**src/rtl/byte_lane_packer.sv**
```systemverilog
// Byte-to-halfword packer feeding a 16-bit byte-enabled register.
// Bytes arrive on a valid/ready handshake and are paired into 16-bit words,
// lane 0 first. A lone lane-0 byte is flushed on in_last or after an idle
// timeout, with byteena marking only the lanes that were actually written.
module byte_lane_packer #(
  parameter int unsigned FLUSH_TIMEOUT = 8
) (
  input  logic        clk,
  input  logic        resetn,
  input  logic        in_valid,
  output logic        in_ready,
  input  logic [7:0]  in_byte,
  input  logic        in_last,
  output logic        out_valid,
  input  logic        out_ready,
  output logic [15:0] out_d,
  output logic [1:0]  out_byteena
);

  // Idle counter only needs to reach FLUSH_TIMEOUT; keep at least one bit.
  localparam int unsigned   CntW   = (FLUSH_TIMEOUT > 0) ? $clog2(FLUSH_TIMEOUT + 1) : 1;
  localparam logic [CntW-1:0] CntMax = CntW'(FLUSH_TIMEOUT);

  localparam logic [0:0] StEmpty = 1'b0;
  localparam logic [0:0] StHalf  = 1'b1;

  logic [0:0]      state_q, state_d;
  logic [7:0]      hold_q, hold_d;
  logic [CntW-1:0] cnt_q, cnt_d;
  logic            valid_q, valid_d;
  logic [15:0]     data_q, data_d;
  logic [1:0]      be_q, be_d;

  logic slot_free;
  logic accept;
  logic timeout;

  // Handshake: the output slot is free if empty or draining on this edge.
  always_comb begin
    slot_free = !valid_q || out_ready;
    if (state_q == StHalf) begin
      in_ready = slot_free;
    end else begin
      // A lone last byte produces a word immediately, so it needs the slot.
      in_ready = in_last ? slot_free : 1'b1;
    end
    accept  = in_valid && in_ready;
    timeout = (FLUSH_TIMEOUT != 0) && (cnt_q == CntMax) && slot_free;
  end

  // Next-state: pack bytes, flush partials, manage the output slot.
  always_comb begin
    state_d = state_q;
    hold_d  = hold_q;
    cnt_d   = cnt_q;
    valid_d = valid_q && !out_ready;
    data_d  = data_q;
    be_d    = be_q;

    case (state_q)
      StEmpty: begin
        if (accept) begin
          if (in_last) begin
            valid_d = 1'b1;
            data_d  = {8'h00, in_byte};
            be_d    = 2'b01;
          end else begin
            hold_d  = in_byte;
            cnt_d   = '0;
            state_d = StHalf;
          end
        end
      end
      StHalf: begin
        // An arriving byte takes priority over a due timeout flush.
        if (accept) begin
          valid_d = 1'b1;
          data_d  = {in_byte, hold_q};
          be_d    = 2'b11;
          cnt_d   = '0;
          state_d = StEmpty;
        end else if (timeout) begin
          valid_d = 1'b1;
          data_d  = {8'h00, hold_q};
          be_d    = 2'b01;
          cnt_d   = '0;
          state_d = StEmpty;
        end else if (cnt_q != CntMax) begin
          cnt_d = cnt_q + CntW'(1);
        end
      end
      default: begin
        state_d = StEmpty;
      end
    endcase
  end

  // State and output registers; reset discards held byte and pending word.
  always_ff @(posedge clk or negedge resetn) begin
    if (!resetn) begin
      state_q <= StEmpty;
      hold_q  <= 8'h00;
      cnt_q   <= '0;
      valid_q <= 1'b0;
      data_q  <= 16'h0000;
      be_q    <= 2'b00;
    end else begin
      state_q <= state_d;
      hold_q  <= hold_d;
      cnt_q   <= cnt_d;
      valid_q <= valid_d;
      data_q  <= data_d;
      be_q    <= be_d;
    end
  end

  assign out_valid   = valid_q;
  assign out_d       = data_q;
  assign out_byteena = be_q;

endmodule

```
**config.mk**
```make
export PLATFORM = ihp-sg13g2
export DESIGN_NAME = byte_lane_packer
export DESIGN_NICKNAME = d
export VERILOG_FILES = /design/src/rtl/byte_lane_packer.sv
export SDC_FILE = /design/constraint.sdc
export NUM_CORES = 1
export LEC_CHECK = 0
export ABC_CLOCK_PERIOD_IN_PS = 1600
export BUFFER_PORTS_ARGS = -buffer_cell sg13g2_buf_2
export CORE_MARGIN = 17
export CORE_UTILIZATION = 45
export CTS_BUF_LIST = sg13g2_buf_8
export DETAILED_ROUTE_END_ITERATION = 10
export PLACE_DENSITY = 0.69
export SYNTH_ARGS = -nofsm -noshare
export SYNTH_HDL_FRONTEND = slang
export SYNTH_SLANG_ARGS = --single-unit
```
**constraint.sdc**
```tcl
create_clock -name clk -period 1.6 [get_ports clk]
set_input_delay 0.32 -clock clk [delete_from_list [all_inputs] [get_ports clk]]
set_output_delay 0.32 -clock clk [all_outputs]
set_load 0.02 [all_outputs]
```
==> run_summary.xml, run 1 <==
<?xml version="1.0" encoding="UTF-8"?>
<metrics>
  <group name="layout">
    <metric name="finish.net_count" unit="">195</metric>
    <metric name="final_core_utilization" unit="%">55.0</metric>
    <metric name="finish.instance_area" unit="sq mm">0.00322</metric>
    <metric name="antennaDiodeCount" unit="">0</metric>
    <metric name="layout-drive-gt1-share" unit="%">27.2</metric>
    <metric name="commonest_non_fill_non_tap_cells_in_the_layout" unit="">buf_2 (34), dfrbpq_1 (32), mux2_1 (24)</metric>
    <metric name="most_common_cell_after_layout_fill_and_taps_aside" unit="">buf_2</metric>
    <metric name="syn2layout_area_growth" unit="%">17.4</metric>
  </group>
  <group name="routing">
    <metric name="metal4_wirelength" unit="um">46</metric>
    <metric name="dr_wl_metal3" unit="mm">1.99</metric>
    <metric name="route.layer.metal2.wl" unit="mm">2.45</metric>
    <metric name="finalWirelength" unit="mm">4.48</metric>
    <metric name="vias_per_cell" unit="">5.87</metric>
    <metric name="antenna_left" unit="">0</metric>
    <metric name="firstDrtPassIters" unit="">4</metric>
    <metric name="drt_drc_violations_left" unit="">0</metric>
    <metric name="drt_first_iter_violations" unit="">52</metric>
    <metric name="per_cell_routed_wire_length" unit="um">24.9</metric>
    <metric name="num_vias" unit="">1056</metric>
  </group>
  <group name="floorplanning">
    <metric name="fp.coreArea" unit="sq mm">0.00584</metric>
    <metric name="tapCellCount" unit="">0</metric>
    <metric name="dieHeight" unit="um">112</metric>
    <metric name="initial_core_util" unit="%">46.9</metric>
    <metric name="design.portCount" unit="">33</metric>
    <metric name="die_w" unit="um">112</metric>
    <metric name="rows" unit="">20</metric>
    <metric name="fp.dieArea" unit="sq mm">0.0125</metric>
  </group>
  <group name="synth">
    <metric name="mappedNetlistNets" unit="">145</metric>
    <metric name="synth.distinct_cells" unit="">24</metric>
    <metric name="synth-main-ff-cell" unit="">dfrbpq_1</metric>
    <metric name="synth.ff_latch_count" unit="">32</metric>
    <metric name="synth_area" unit="sq mm">0.00274</metric>
    <metric name="synth.yosys.seq_area_share" unit="%">57.3</metric>
    <metric name="syn-instance-count" unit="">132</metric>
    <metric name="synthesis.yosys.warnings" unit="">1</metric>
    <metric name="synth_area_per_cell" unit="sq um">20.7</metric>
  </group>
  <group name="timing">
    <metric name="timing.final.crit_share" unit="%">71.9</metric>
    <metric name="final-setup-viol-count" unit="">0</metric>
    <metric name="drv_fanout" unit="">0</metric>
    <metric name="final_max_slew_viol_count" unit="">0</metric>
    <metric name="count_of_final_hold_check_violations" unit="">0</metric>
    <metric name="post-route-min-period" unit="ns">1.15</metric>
    <metric name="rsz0062_at_grt" unit="">false</metric>
    <metric name="setup_total_negative_slack" unit="ns">0</metric>
    <metric name="max_clock_freq" unit="MHz">869</metric>
    <metric name="fin_worst_skew" unit="ns">0.00199</metric>
    <metric name="timing.slew.headroom" unit="%">88.0</metric>
    <metric name="worstMarginPinSlew" unit="ns">0.302</metric>
  </group>
  <group name="critical_path">
    <metric name="critical_path.reg2reg.startpoint" unit="">state_q</metric>
    <metric name="timing.critical_path.required" unit="ns">1.65</metric>
    <metric name="worst_ep_arrival_time" unit="ns">1.20</metric>
    <metric name="r2r_slack" unit="ns">0.45</metric>
    <metric name="critical_path.max_fanout" unit="">8</metric>
    <metric name="critical_path.slowest_cell" unit="">dfrbpq_1</metric>
    <metric name="cpPeakStageDelay" unit="ns">0.26</metric>
    <metric name="reg_to_reg_critical_path_endpoint" unit="">out_d[6]</metric>
    <metric name="worst-r2r-cell-count" unit="">5</metric>
    <metric name="worst-setup-path-type" unit="">flop to flop</metric>
    <metric name="critPathCaptureType" unit="">flop</metric>
    <metric name="cp-start-kind" unit="">flop</metric>
    <metric name="critical_path.cell_chain" unit="">buf_2 &gt; a21oi_1 &gt; nor3_2 &gt; buf_1 &gt; mux2_1</metric>
  </group>
  <group name="worst_hold_path">
    <metric name="hold_path.class" unit="">flop to flop</metric>
    <metric name="hold_path_end" unit="">out_d[11]</metric>
    <metric name="worst_hold_path.num_cells" unit="">2</metric>
    <metric name="worstHoldStart" unit="">out_d[11]</metric>
  </group>
  <group name="global_route">
    <metric name="global_route.overflow_total" unit="">0</metric>
    <metric name="grt_antenna_before_repair" unit="">0</metric>
    <metric name="grt_pass1_wl" unit="mm">7.21</metric>
    <metric name="grt_start_max_net_pins" unit="">9</metric>
    <metric name="grt_pass1_vias" unit="">1113</metric>
    <metric name="grt_usage" unit="%">5.35</metric>
  </group>
  <group name="clock_network">
    <metric name="cts.root.buffer_cell" unit="">buf_8</metric>
    <metric name="clkSlewWorstSetupHoldPaths" unit="ns">0.03</metric>
    <metric name="cts_inserted_buffers" unit="">9</metric>
    <metric name="cts.sink_count" unit="">32</metric>
    <metric name="clk_latency" unit="ns">0.16</metric>
    <metric name="clock_path_buffers" unit="">2</metric>
    <metric name="postCtsResizedCells" unit="">0</metric>
    <metric name="cts_hold_buffers" unit="">0</metric>
    <metric name="post_cts.repair.setup_buffers" unit="">0</metric>
    <metric name="cts-htree-levels" unit="">3</metric>
    <metric name="cts_tree" unit="">done</metric>
  </group>
  <group name="placement">
    <metric name="dp_hpwl" unit="mm">3.47</metric>
    <metric name="gp_congestion" unit="">0.455</metric>
    <metric name="placement.io_buffers" unit="">32</metric>
    <metric name="placed_cell_area" unit="sq mm">0.00300</metric>
  </group>
  <group name="power_and_ir_drop">
    <metric name="vdd_drop_max" unit="uV">3830</metric>
    <metric name="power_density" unit="mW/mm^2">808</metric>
    <metric name="power.static_leakage" unit="uW">0.186</metric>
  </group>
  <group name="status">
    <metric name="outcome" unit="">finished, final reports clean</metric>
  </group>
  <group name="run">
    <metric name="max-cap-violations" unit="">0</metric>
  </group>
</metrics>
## Yosys cell counts (2+ instances only)
library cell  count  area, sq um
dfrbpq_1         32         1570
mux2_1           24          435
o21ai_1          16          145
inv_1            14         76.2
nand2_1          11         79.8
a21oi_1           5         45.4
nand2b_1          3         27.2
nand3_1           3         27.2
a21o_1            2         25.4
and2_1            2         18.1
buf_8             2         47.2
nand4_1           2         21.8
nor2_1            2         14.5
nor2b_2           2         25.4
nor3_2            2         32.7
or2_1             2         18.1
## worst max path at each step
stage / start / endpoint / cells after the start
finish: state_q / out_d[6] / 5
global route: state_q / out_d[12] / 5
CTS: state_q / out_d[6] / 5
detailed placement: in_last / hold_q[2] / 5
global placement: in_last / hold_q[1] / 5
floorplan: state_q / in_ready / 3
## cells by family after synthesis
logic type,Yosys count,synth area share [%]
mux,24,15.9
flops,32,57.3
compound gates,24,8.42
simple gates,33,11.4
buf+inv,19,7.02
## worst max-delay path: cells and delay by family, from the launching register on
| kind | cells | cell delay (ns) |
|---|---|---|
| AO/OA/AOI/OAI | 1 | 0.07 |
| buffers and inverters | 2 | 0.38 |
| multiplexers | 1 | 0.21 |
| flip-flops | 1 | 0.26 |
| AND/OR/NAND/NOR | 1 | 0.12 |
## through the flow
step / worst slack [ns] / cells / total power (uW) / hold slack (ns)
6_report: 0.450 / 180 / 2600 / 0.301
5_1_grt: 0.346 / 180 / 2720 / 0.313
4_1_cts: 0.446 / 180 / 2630 / 0.303
3_5_place_dp: 0.371 / 171 / 1990 / 0.291
3_3_place_gp: 0.425 / 171 / 1980 / 0.287
2_1_floorplan: 0.698 / 132 / 1810 / 0.299
## layout make-up
| type | count | area (sq um) |
|---|---|---|
| Clock buffer | 9 | 212 |
| Inverter | 14 | 76.2 |
| Multi-Input combinational cell | 81 | 978 |
| Sequential cell | 32 | 1570 |
| Fill cell | 313 | 2630 |
| Timing Repair Buffer | 44 | 381 |
## flip-flops by register name, summed over array words and instances, names as in the netlist
name	cells
cnt_q	4
hold_q	8
out_byteena	2
out_d	16
out_valid	1
state_q	1
## report_power, final
part           switching (uW)  internal (uW)
Clock                     211            411
Combinational             256            245
Sequential               87.4           1390
Total                     555           2040
## layer usage
layer	part of all wire [%]	vias up	GRT usage, %
Metal1	-	573	-
Metal2	55	470	13.5
Metal3	44	13	8.47
Metal4	1.0	0	0
Metal5	0	-	0
Power figures use the tool's default switching activity.
==> run 2, diff against run 1 <==
Settings changed: ABC_CLOCK_PERIOD_IN_PS 1600 to 1000, PLACE_DENSITY 0.69 to 0.71.
Clock period 1.6 ns to 1 ns, I/O delays scaled along.
==> run 2 against run 1 <==
  * First-iteration DRC count up 31%
  * Utilization up 1.6 points
  * Sequential cell count unchanged
  * Cell count up 5.0%
  * Worst hold slack worse by 0.090 ns
  * Via count up 4.9%
  * Register-to-register slack worse by 0.42 ns
  * Total power up 61%
  * Combinational power up 71%
  * Clock skew about the same
==> run_summary.xml, run 2 (same netlist as run 1, synthesis figures left out) <==
<?xml version="1.0" encoding="UTF-8"?>
<metrics>
  <group name="timing">
    <metric name="final-setup-viol-count" unit="">0</metric>
    <metric name="count_of_final_hold_check_violations" unit="">0</metric>
    <metric name="post-route-min-period" unit="ns">0.969</metric>
    <metric name="fin_worst_skew" unit="ns">0.00248</metric>
    <metric name="fin_hold_ws" unit="ns">0.211</metric>
    <metric name="timing.final.crit_share" unit="%">96.9</metric>
    <metric name="finalWorstSetupSlack" unit="ns">0.0313</metric>
    <metric name="timing.slew.headroom" unit="%">91.4</metric>
    <metric name="final_max_slew_viol_count" unit="">0</metric>
    <metric name="worstMarginPinSlew" unit="ns">0.216</metric>
    <metric name="max_clock_freq" unit="MHz">1030</metric>
    <metric name="rsz0062_at_grt" unit="">true</metric>
    <metric name="drv_fanout" unit="">0</metric>
  </group>
  <group name="worst_hold_path">
    <metric name="hold_path.class" unit="">input pin to flop</metric>
    <metric name="worst_hold_path.num_cells" unit="">3</metric>
    <metric name="worstHoldStart" unit="">in_byte[4]</metric>
    <metric name="hold_path_end" unit="">out_d[12]</metric>
  </group>
  <group name="global_route">
    <metric name="grt_usage" unit="%">5.47</metric>
    <metric name="grt_start_max_net_pins" unit="">9</metric>
    <metric name="grt_antenna_before_repair" unit="">0</metric>
    <metric name="grt_pass1_vias" unit="">1153</metric>
    <metric name="grt_pass1_wl" unit="mm">7.36</metric>
    <metric name="global_route.overflow_total" unit="">0</metric>
  </group>
  <group name="power_and_ir_drop">
    <metric name="power_density" unit="mW/mm^2">1270</metric>
    <metric name="vdd_drop_max" unit="uV">6470</metric>
    <metric name="share_clk_of_total_power" unit="%">23.8</metric>
    <metric name="power.static_leakage" unit="uW">0.179</metric>
    <metric name="combinationalPowerShare" unit="%">20.4</metric>
    <metric name="seq_power_share" unit="%">55.8</metric>
    <metric name="internal_power" unit="uW">3300</metric>
    <metric name="switching_share" unit="%">21.4</metric>
    <metric name="report.power.total" unit="uW">4200</metric>
    <metric name="power.switching" unit="uW">899</metric>
  </group>
  <group name="critical_path">
    <metric name="critical_path.reg2reg.startpoint" unit="">cnt_q[3]</metric>
    <metric name="r2r_slack" unit="ns">0.03</metric>
    <metric name="timing.critical_path.required" unit="ns">1.05</metric>
    <metric name="critical_path.max_fanout" unit="">8</metric>
    <metric name="worst-r2r-cell-count" unit="">5</metric>
    <metric name="worst_ep_arrival_time" unit="ns">1.02</metric>
    <metric name="cp-start-kind" unit="">flop</metric>
    <metric name="critical_path.slowest_cell" unit="">dfrbpq_1</metric>
    <metric name="critPathCaptureType" unit="">flop</metric>
    <metric name="cpPeakStageDelay" unit="ns">0.18</metric>
    <metric name="worst-setup-path-type" unit="">flop to flop</metric>
    <metric name="worst_setup_path_startpoint" unit="">cnt_q[3]</metric>
    <metric name="reg_to_reg_critical_path_endpoint" unit="">out_d[3]</metric>
    <metric name="critical_path.cell_chain" unit="">nor2b_2 &gt; a21oi_2 &gt; nor3_2 &gt; buf_4 &gt; mux2_1</metric>
  </group>
  <group name="clock_network">
    <metric name="cts_inserted_buffers" unit="">9</metric>
    <metric name="clkSlewWorstSetupHoldPaths" unit="ns">0.02</metric>
    <metric name="cts_tree" unit="">done</metric>
    <metric name="clk_latency" unit="ns">0.17</metric>
    <metric name="cts.sink_count" unit="">32</metric>
    <metric name="cts_hold_buffers" unit="">0</metric>
    <metric name="cts-htree-levels" unit="">3</metric>
    <metric name="clock_path_buffers" unit="">2</metric>
    <metric name="cts.root.buffer_cell" unit="">buf_8</metric>
  </group>
  <group name="layout">
    <metric name="finish.net_count" unit="">204</metric>
    <metric name="fill_cells" unit="">321</metric>
    <metric name="largest_register_ff_count" unit="">16</metric>
    <metric name="commonest_non_fill_non_tap_cells_in_the_layout" unit="">buf_2 (36), dfrbpq_1 (32), mux2_1 (24)</metric>
    <metric name="antennaDiodeCount" unit="">0</metric>
    <metric name="ff_latch_area" unit="sq mm">0.00157</metric>
    <metric name="syn2layout_area_growth" unit="%">20.7</metric>
    <metric name="layout-drive-gt1-share" unit="%">28.6</metric>
    <metric name="multi_input_area" unit="sq um">978</metric>
    <metric name="most_common_cell_after_layout_fill_and_taps_aside" unit="">buf_2</metric>
  </group>
  <group name="floorplanning">
    <metric name="tapCellCount" unit="">0</metric>
    <metric name="initial_core_util" unit="%">46.9</metric>
    <metric name="design.portCount" unit="">33</metric>
    <metric name="die_w" unit="um">112</metric>
    <metric name="fp.dieArea" unit="sq mm">0.0125</metric>
    <metric name="rows" unit="">20</metric>
    <metric name="dieHeight" unit="um">112</metric>
    <metric name="fp.coreArea" unit="sq mm">0.00584</metric>
  </group>
  <group name="placement">
    <metric name="dp_hpwl" unit="mm">3.58</metric>
    <metric name="placement.io_buffers" unit="">32</metric>
    <metric name="gp_congestion" unit="">0.474</metric>
    <metric name="preCtsSetupSlack" unit="ns">0.00367</metric>
  </group>
  <group name="routing">
    <metric name="num_vias" unit="">1108</metric>
    <metric name="per_cell_routed_wire_length" unit="um">24.8</metric>
    <metric name="drt_drc_violations_left" unit="">0</metric>
    <metric name="firstDrtPassIters" unit="">4</metric>
    <metric name="vias_per_cell" unit="">5.86</metric>
    <metric name="antenna_left" unit="">0</metric>
    <metric name="finalWirelength" unit="mm">4.69</metric>
    <metric name="drt_first_iter_violations" unit="">68</metric>
  </group>
  <group name="status">
    <metric name="outcome" unit="">finished, final reports clean</metric>
  </group>
  <group name="run">
    <metric name="max-cap-violations" unit="">0</metric>
  </group>
</metrics>
==> run 2: cell types whose count changed in the layout (fill, tap and decap cells not counted) <==
cell,change
buf_2,+2
buf_1,+4
buf_4,+3
==> run 2: power by group through the flow <==
stage | sequential [uW] | clock [uW] | combinational (uW)
after CTS | 2350 | 1020 | 863
final | 2340 | 999 | 857
after global routing | 2380 | 1070 | 939
after floorplan | 2490 | 0 | 404
after detailed placement | 2360 | 0 | 857
after global placement | 2340 | 0 | 850
==> run 2: timing repair <==
action,4_1_cts,5_1_grt
setup buffers,0,2
resized for setup,0,2
setup endpoints to repair,0,7
==> run 2: metal layers <==
metal	up-vias	GRT usage [%]	wire length, um
Metal1	590	-	-
Metal2	509	14.5	2660
Metal3	9	8.21	1960
Metal4	0	0	72
Metal5	-	0	0
==> run 2: cell type report <==
cell class	count	share of cell area, %
Clock buffer	9	6.42
Timing Repair Buffer	53	14.3
Multi-Input combinational cell	81	29.6
Inverter	14	2.31
Sequential cell	32	47.4
==> run 2: critical path: cells and delay by family (launching register included) <==
family,cells,cell delay [ns]
compound gates,1,0.09
buf+inv,1,0.17
flops,1,0.18
mux,1,0.16
simple gates,2,0.25
==> run 2: worst max-delay path by stage <==
stage,slack (ns),end,depth (start not counted)
floorplan,0.13,out_byteena[0],5
global placement,0.03,out_d[3],5
detailed placement,0.004,out_d[3],5
CTS,0.03,in_ready,3
global route,-0.01,out_d[3],5
finish,0.03,out_d[3],5
==> run 2: through the flow <==
| step | util (%) | setup TNS (ns) | std cells | cell area, sq um |
|---|---|---|---|---|
| 4_1_cts | 56.1 | 0 | 187 | 3280 |
| 3_3_place_gp | 52.5 | 0 | 178 | 3070 |
| 2_1_floorplan | - | 0 | 132 | 2740 |
| 6_report | 56.6 | 0 | 189 | 3310 |
| 3_5_place_dp | 52.5 | 0 | 178 | 3070 |
| 5_1_grt | 56.6 | -0.0542 | 189 | 3310 |
==> run 3, diff against run 2 <==
Settings changed: ABC_CLOCK_PERIOD_IN_PS 1000 to 1200, PLACE_DENSITY 0.71 to 0.69, RECOVER_POWER from default to 100.
Clock period 1 ns to 1.2 ns, I/O delays scaled along.
==> run 3 against run 2 <==
  * Die area unchanged
  * Combinational power decreased by 26%
  * Register-to-register slack better by 0.07 ns
  * Setup slack improved by 0.068 ns
  * Count of clock-buffer cells in the layout did not move
  * Total power fell by 19%
  * Critical path depth is the same
  * Global-route usage increased by 0.16 points
  * Critical path type unchanged
  * Critical endpoint is now out_d[6]
  * Highest routed layer unchanged
==> run_summary.xml, run 3 (same netlist as run 1, synthesis figures left out) <==
<?xml version="1.0" encoding="UTF-8"?>
<metrics>
  <group name="worst_hold_path">
    <metric name="hold_path.class" unit="">input pin to flop</metric>
  </group>
  <group name="global_route">
    <metric name="grt_pass1_wl" unit="mm">7.32</metric>
    <metric name="grt_pass1_vias" unit="">1123</metric>
    <metric name="global_route.overflow_total" unit="">0</metric>
    <metric name="grt_usage" unit="%">5.63</metric>
    <metric name="grt_antenna_before_repair" unit="">0</metric>
    <metric name="grt_start_max_net_pins" unit="">9</metric>
  </group>
  <group name="floorplanning">
    <metric name="rows" unit="">20</metric>
    <metric name="dieHeight" unit="um">112</metric>
    <metric name="initial_core_util" unit="%">46.9</metric>
    <metric name="fp.coreArea" unit="sq mm">0.00584</metric>
    <metric name="design.portCount" unit="">33</metric>
    <metric name="tapCellCount" unit="">0</metric>
    <metric name="die_w" unit="um">112</metric>
    <metric name="fp.dieArea" unit="sq mm">0.0125</metric>
  </group>
  <group name="timing">
    <metric name="fin_worst_skew" unit="ns">0.00113</metric>
    <metric name="final-setup-viol-count" unit="">0</metric>
    <metric name="rsz0062_at_grt" unit="">false</metric>
    <metric name="max_clock_freq" unit="MHz">909</metric>
    <metric name="count_of_final_hold_check_violations" unit="">0</metric>
    <metric name="timing.final.crit_share" unit="%">91.7</metric>
    <metric name="final_max_slew_viol_count" unit="">0</metric>
    <metric name="setup_total_negative_slack" unit="ns">0</metric>
    <metric name="timing.slew.headroom" unit="%">87.5</metric>
    <metric name="drv_fanout" unit="">0</metric>
    <metric name="worstMarginPinSlew" unit="ns">0.314</metric>
    <metric name="post-route-min-period" unit="ns">1.10</metric>
    <metric name="fin_hold_ws" unit="ns">0.250</metric>
  </group>
  <group name="critical_path">
    <metric name="critPathCaptureType" unit="">flop</metric>
    <metric name="critical_path.max_fanout" unit="">8</metric>
    <metric name="cp-start-kind" unit="">flop</metric>
    <metric name="r2r_slack" unit="ns">0.1</metric>
    <metric name="worst_ep_arrival_time" unit="ns">1.15</metric>
    <metric name="worst-setup-path-type" unit="">flop to flop</metric>
    <metric name="timing.critical_path.required" unit="ns">1.25</metric>
  </group>
  <group name="layout">
    <metric name="largest_register_ff_count" unit="">16</metric>
    <metric name="multi_input_area" unit="sq um">974</metric>
    <metric name="fill_cells" unit="">331</metric>
    <metric name="finish.net_count" unit="">196</metric>
    <metric name="layout-drive-gt1-share" unit="%">14.4</metric>
    <metric name="ff_latch_area" unit="sq mm">0.00157</metric>
    <metric name="antennaDiodeCount" unit="">0</metric>
    <metric name="commonest_non_fill_non_tap_cells_in_the_layout" unit="">buf_1 (33), dfrbpq_1 (32), mux2_1 (24)</metric>
    <metric name="most_common_cell_after_layout_fill_and_taps_aside" unit="">buf_1</metric>
    <metric name="syn2layout_area_growth" unit="%">16.1</metric>
  </group>
  <group name="clock_network">
    <metric name="cts-htree-levels" unit="">3</metric>
    <metric name="clkSlewWorstSetupHoldPaths" unit="ns">0.02</metric>
    <metric name="clock_path_buffers" unit="">2</metric>
    <metric name="cts.sink_count" unit="">32</metric>
    <metric name="clk_latency" unit="ns">0.16</metric>
    <metric name="post_cts.repair.setup_buffers" unit="">0</metric>
    <metric name="cts_hold_buffers" unit="">0</metric>
    <metric name="cts_inserted_buffers" unit="">9</metric>
    <metric name="cts.root.buffer_cell" unit="">buf_8</metric>
    <metric name="cts_tree" unit="">done</metric>
    <metric name="postCtsResizedCells" unit="">0</metric>
  </group>
  <group name="power_and_ir_drop">
    <metric name="vdd_drop_max" unit="uV">5800</metric>
    <metric name="power_density" unit="mW/mm^2">1070</metric>
    <metric name="combinationalPowerShare" unit="%">18.5</metric>
    <metric name="internal_power" unit="uW">2680</metric>
    <metric name="seq_power_share" unit="%">57.4</metric>
    <metric name="switching_share" unit="%">21.5</metric>
    <metric name="power.switching" unit="uW">733</metric>
    <metric name="share_clk_of_total_power" unit="%">24.1</metric>
    <metric name="power.static_leakage" unit="uW">0.184</metric>
  </group>
  <group name="routing">
    <metric name="antenna_left" unit="">0</metric>
    <metric name="vias_per_cell" unit="">5.78</metric>
    <metric name="per_cell_routed_wire_length" unit="um">25.6</metric>
    <metric name="num_vias" unit="">1047</metric>
    <metric name="drt_first_iter_violations" unit="">43</metric>
    <metric name="finalWirelength" unit="mm">4.63</metric>
    <metric name="drt_drc_violations_left" unit="">0</metric>
    <metric name="firstDrtPassIters" unit="">4</metric>
  </group>
  <group name="status">
    <metric name="outcome" unit="">finished, final reports clean</metric>
  </group>
  <group name="placement">
    <metric name="gp_congestion" unit="">0.455</metric>
    <metric name="placement.io_buffers" unit="">32</metric>
    <metric name="dp_hpwl" unit="mm">3.59</metric>
  </group>
  <group name="run">
    <metric name="max-cap-violations" unit="">0</metric>
  </group>
</metrics>
-- run 3: stage by stage --
stage	instance area, sq um	cells	power, uW	util, %	setup WS (ns)
after detailed placement	3010	172	2660	51.5	0.115
after global routing	3180	181	3570	54.4	0.0312
final	3180	181	3410	54.4	0.0995
after global placement	3010	172	2640	51.5	0.134
after floorplan	2740	132	2410	-	0.332
after CTS	3220	181	3510	55.2	0.126
-- run 3: path summary, 6_finish.rpt --
| kind | depth (start not counted) | start | end |
|---|---|---|---|
| setup / recovery | 5 | cnt_q[3] | out_d[6] |
| hold / removal | 3 | in_byte[0] | out_d[8] |
| setup reg to reg | 5 | cnt_q[3] | out_d[6] |
| hold reg to reg | 2 | out_d[8] | out_d[8] |
| max in group asynchronous | 2 | resetn | cnt_q[1] |
| min in group asynchronous | 1 | resetn | out_byteena[0] |
-- run 3: metal layers --
layer | part of all wire, % | routed length, um | global-route usage, %
Metal4 | 1.0 | 48 | 0
Metal2 | 54 | 2500 | 14.1
Metal5 | 0 | 0 | 0
Metal3 | 45 | 2080 | 9.02
-- run 3: power by group through the flow --
stage	clock network [uW]	logic (uW)	registers, uW
after floorplan	0	337	2070
after global placement	0	673	1970
after detailed placement	0	690	1970
after CTS	845	693	1970
after global routing	885	701	1990
final	823	632	1960
-- run 3: area by class of cell --
type,count,share of cell area (%)
Clock buffer,9,6.68
Inverter,14,2.40
Multi-Input combinational cell,81,30.7
Sequential cell,32,49.3
Timing Repair Buffer,45,11.0
-- run 3: critical path, cell delays in order (launching register included) --
cell	delay (ns)
dfrbpq_1	0.21
nor2b_1	0.15
a21oi_2	0.10
nor3_2	0.11
buf_1	0.21
mux2_1	0.20
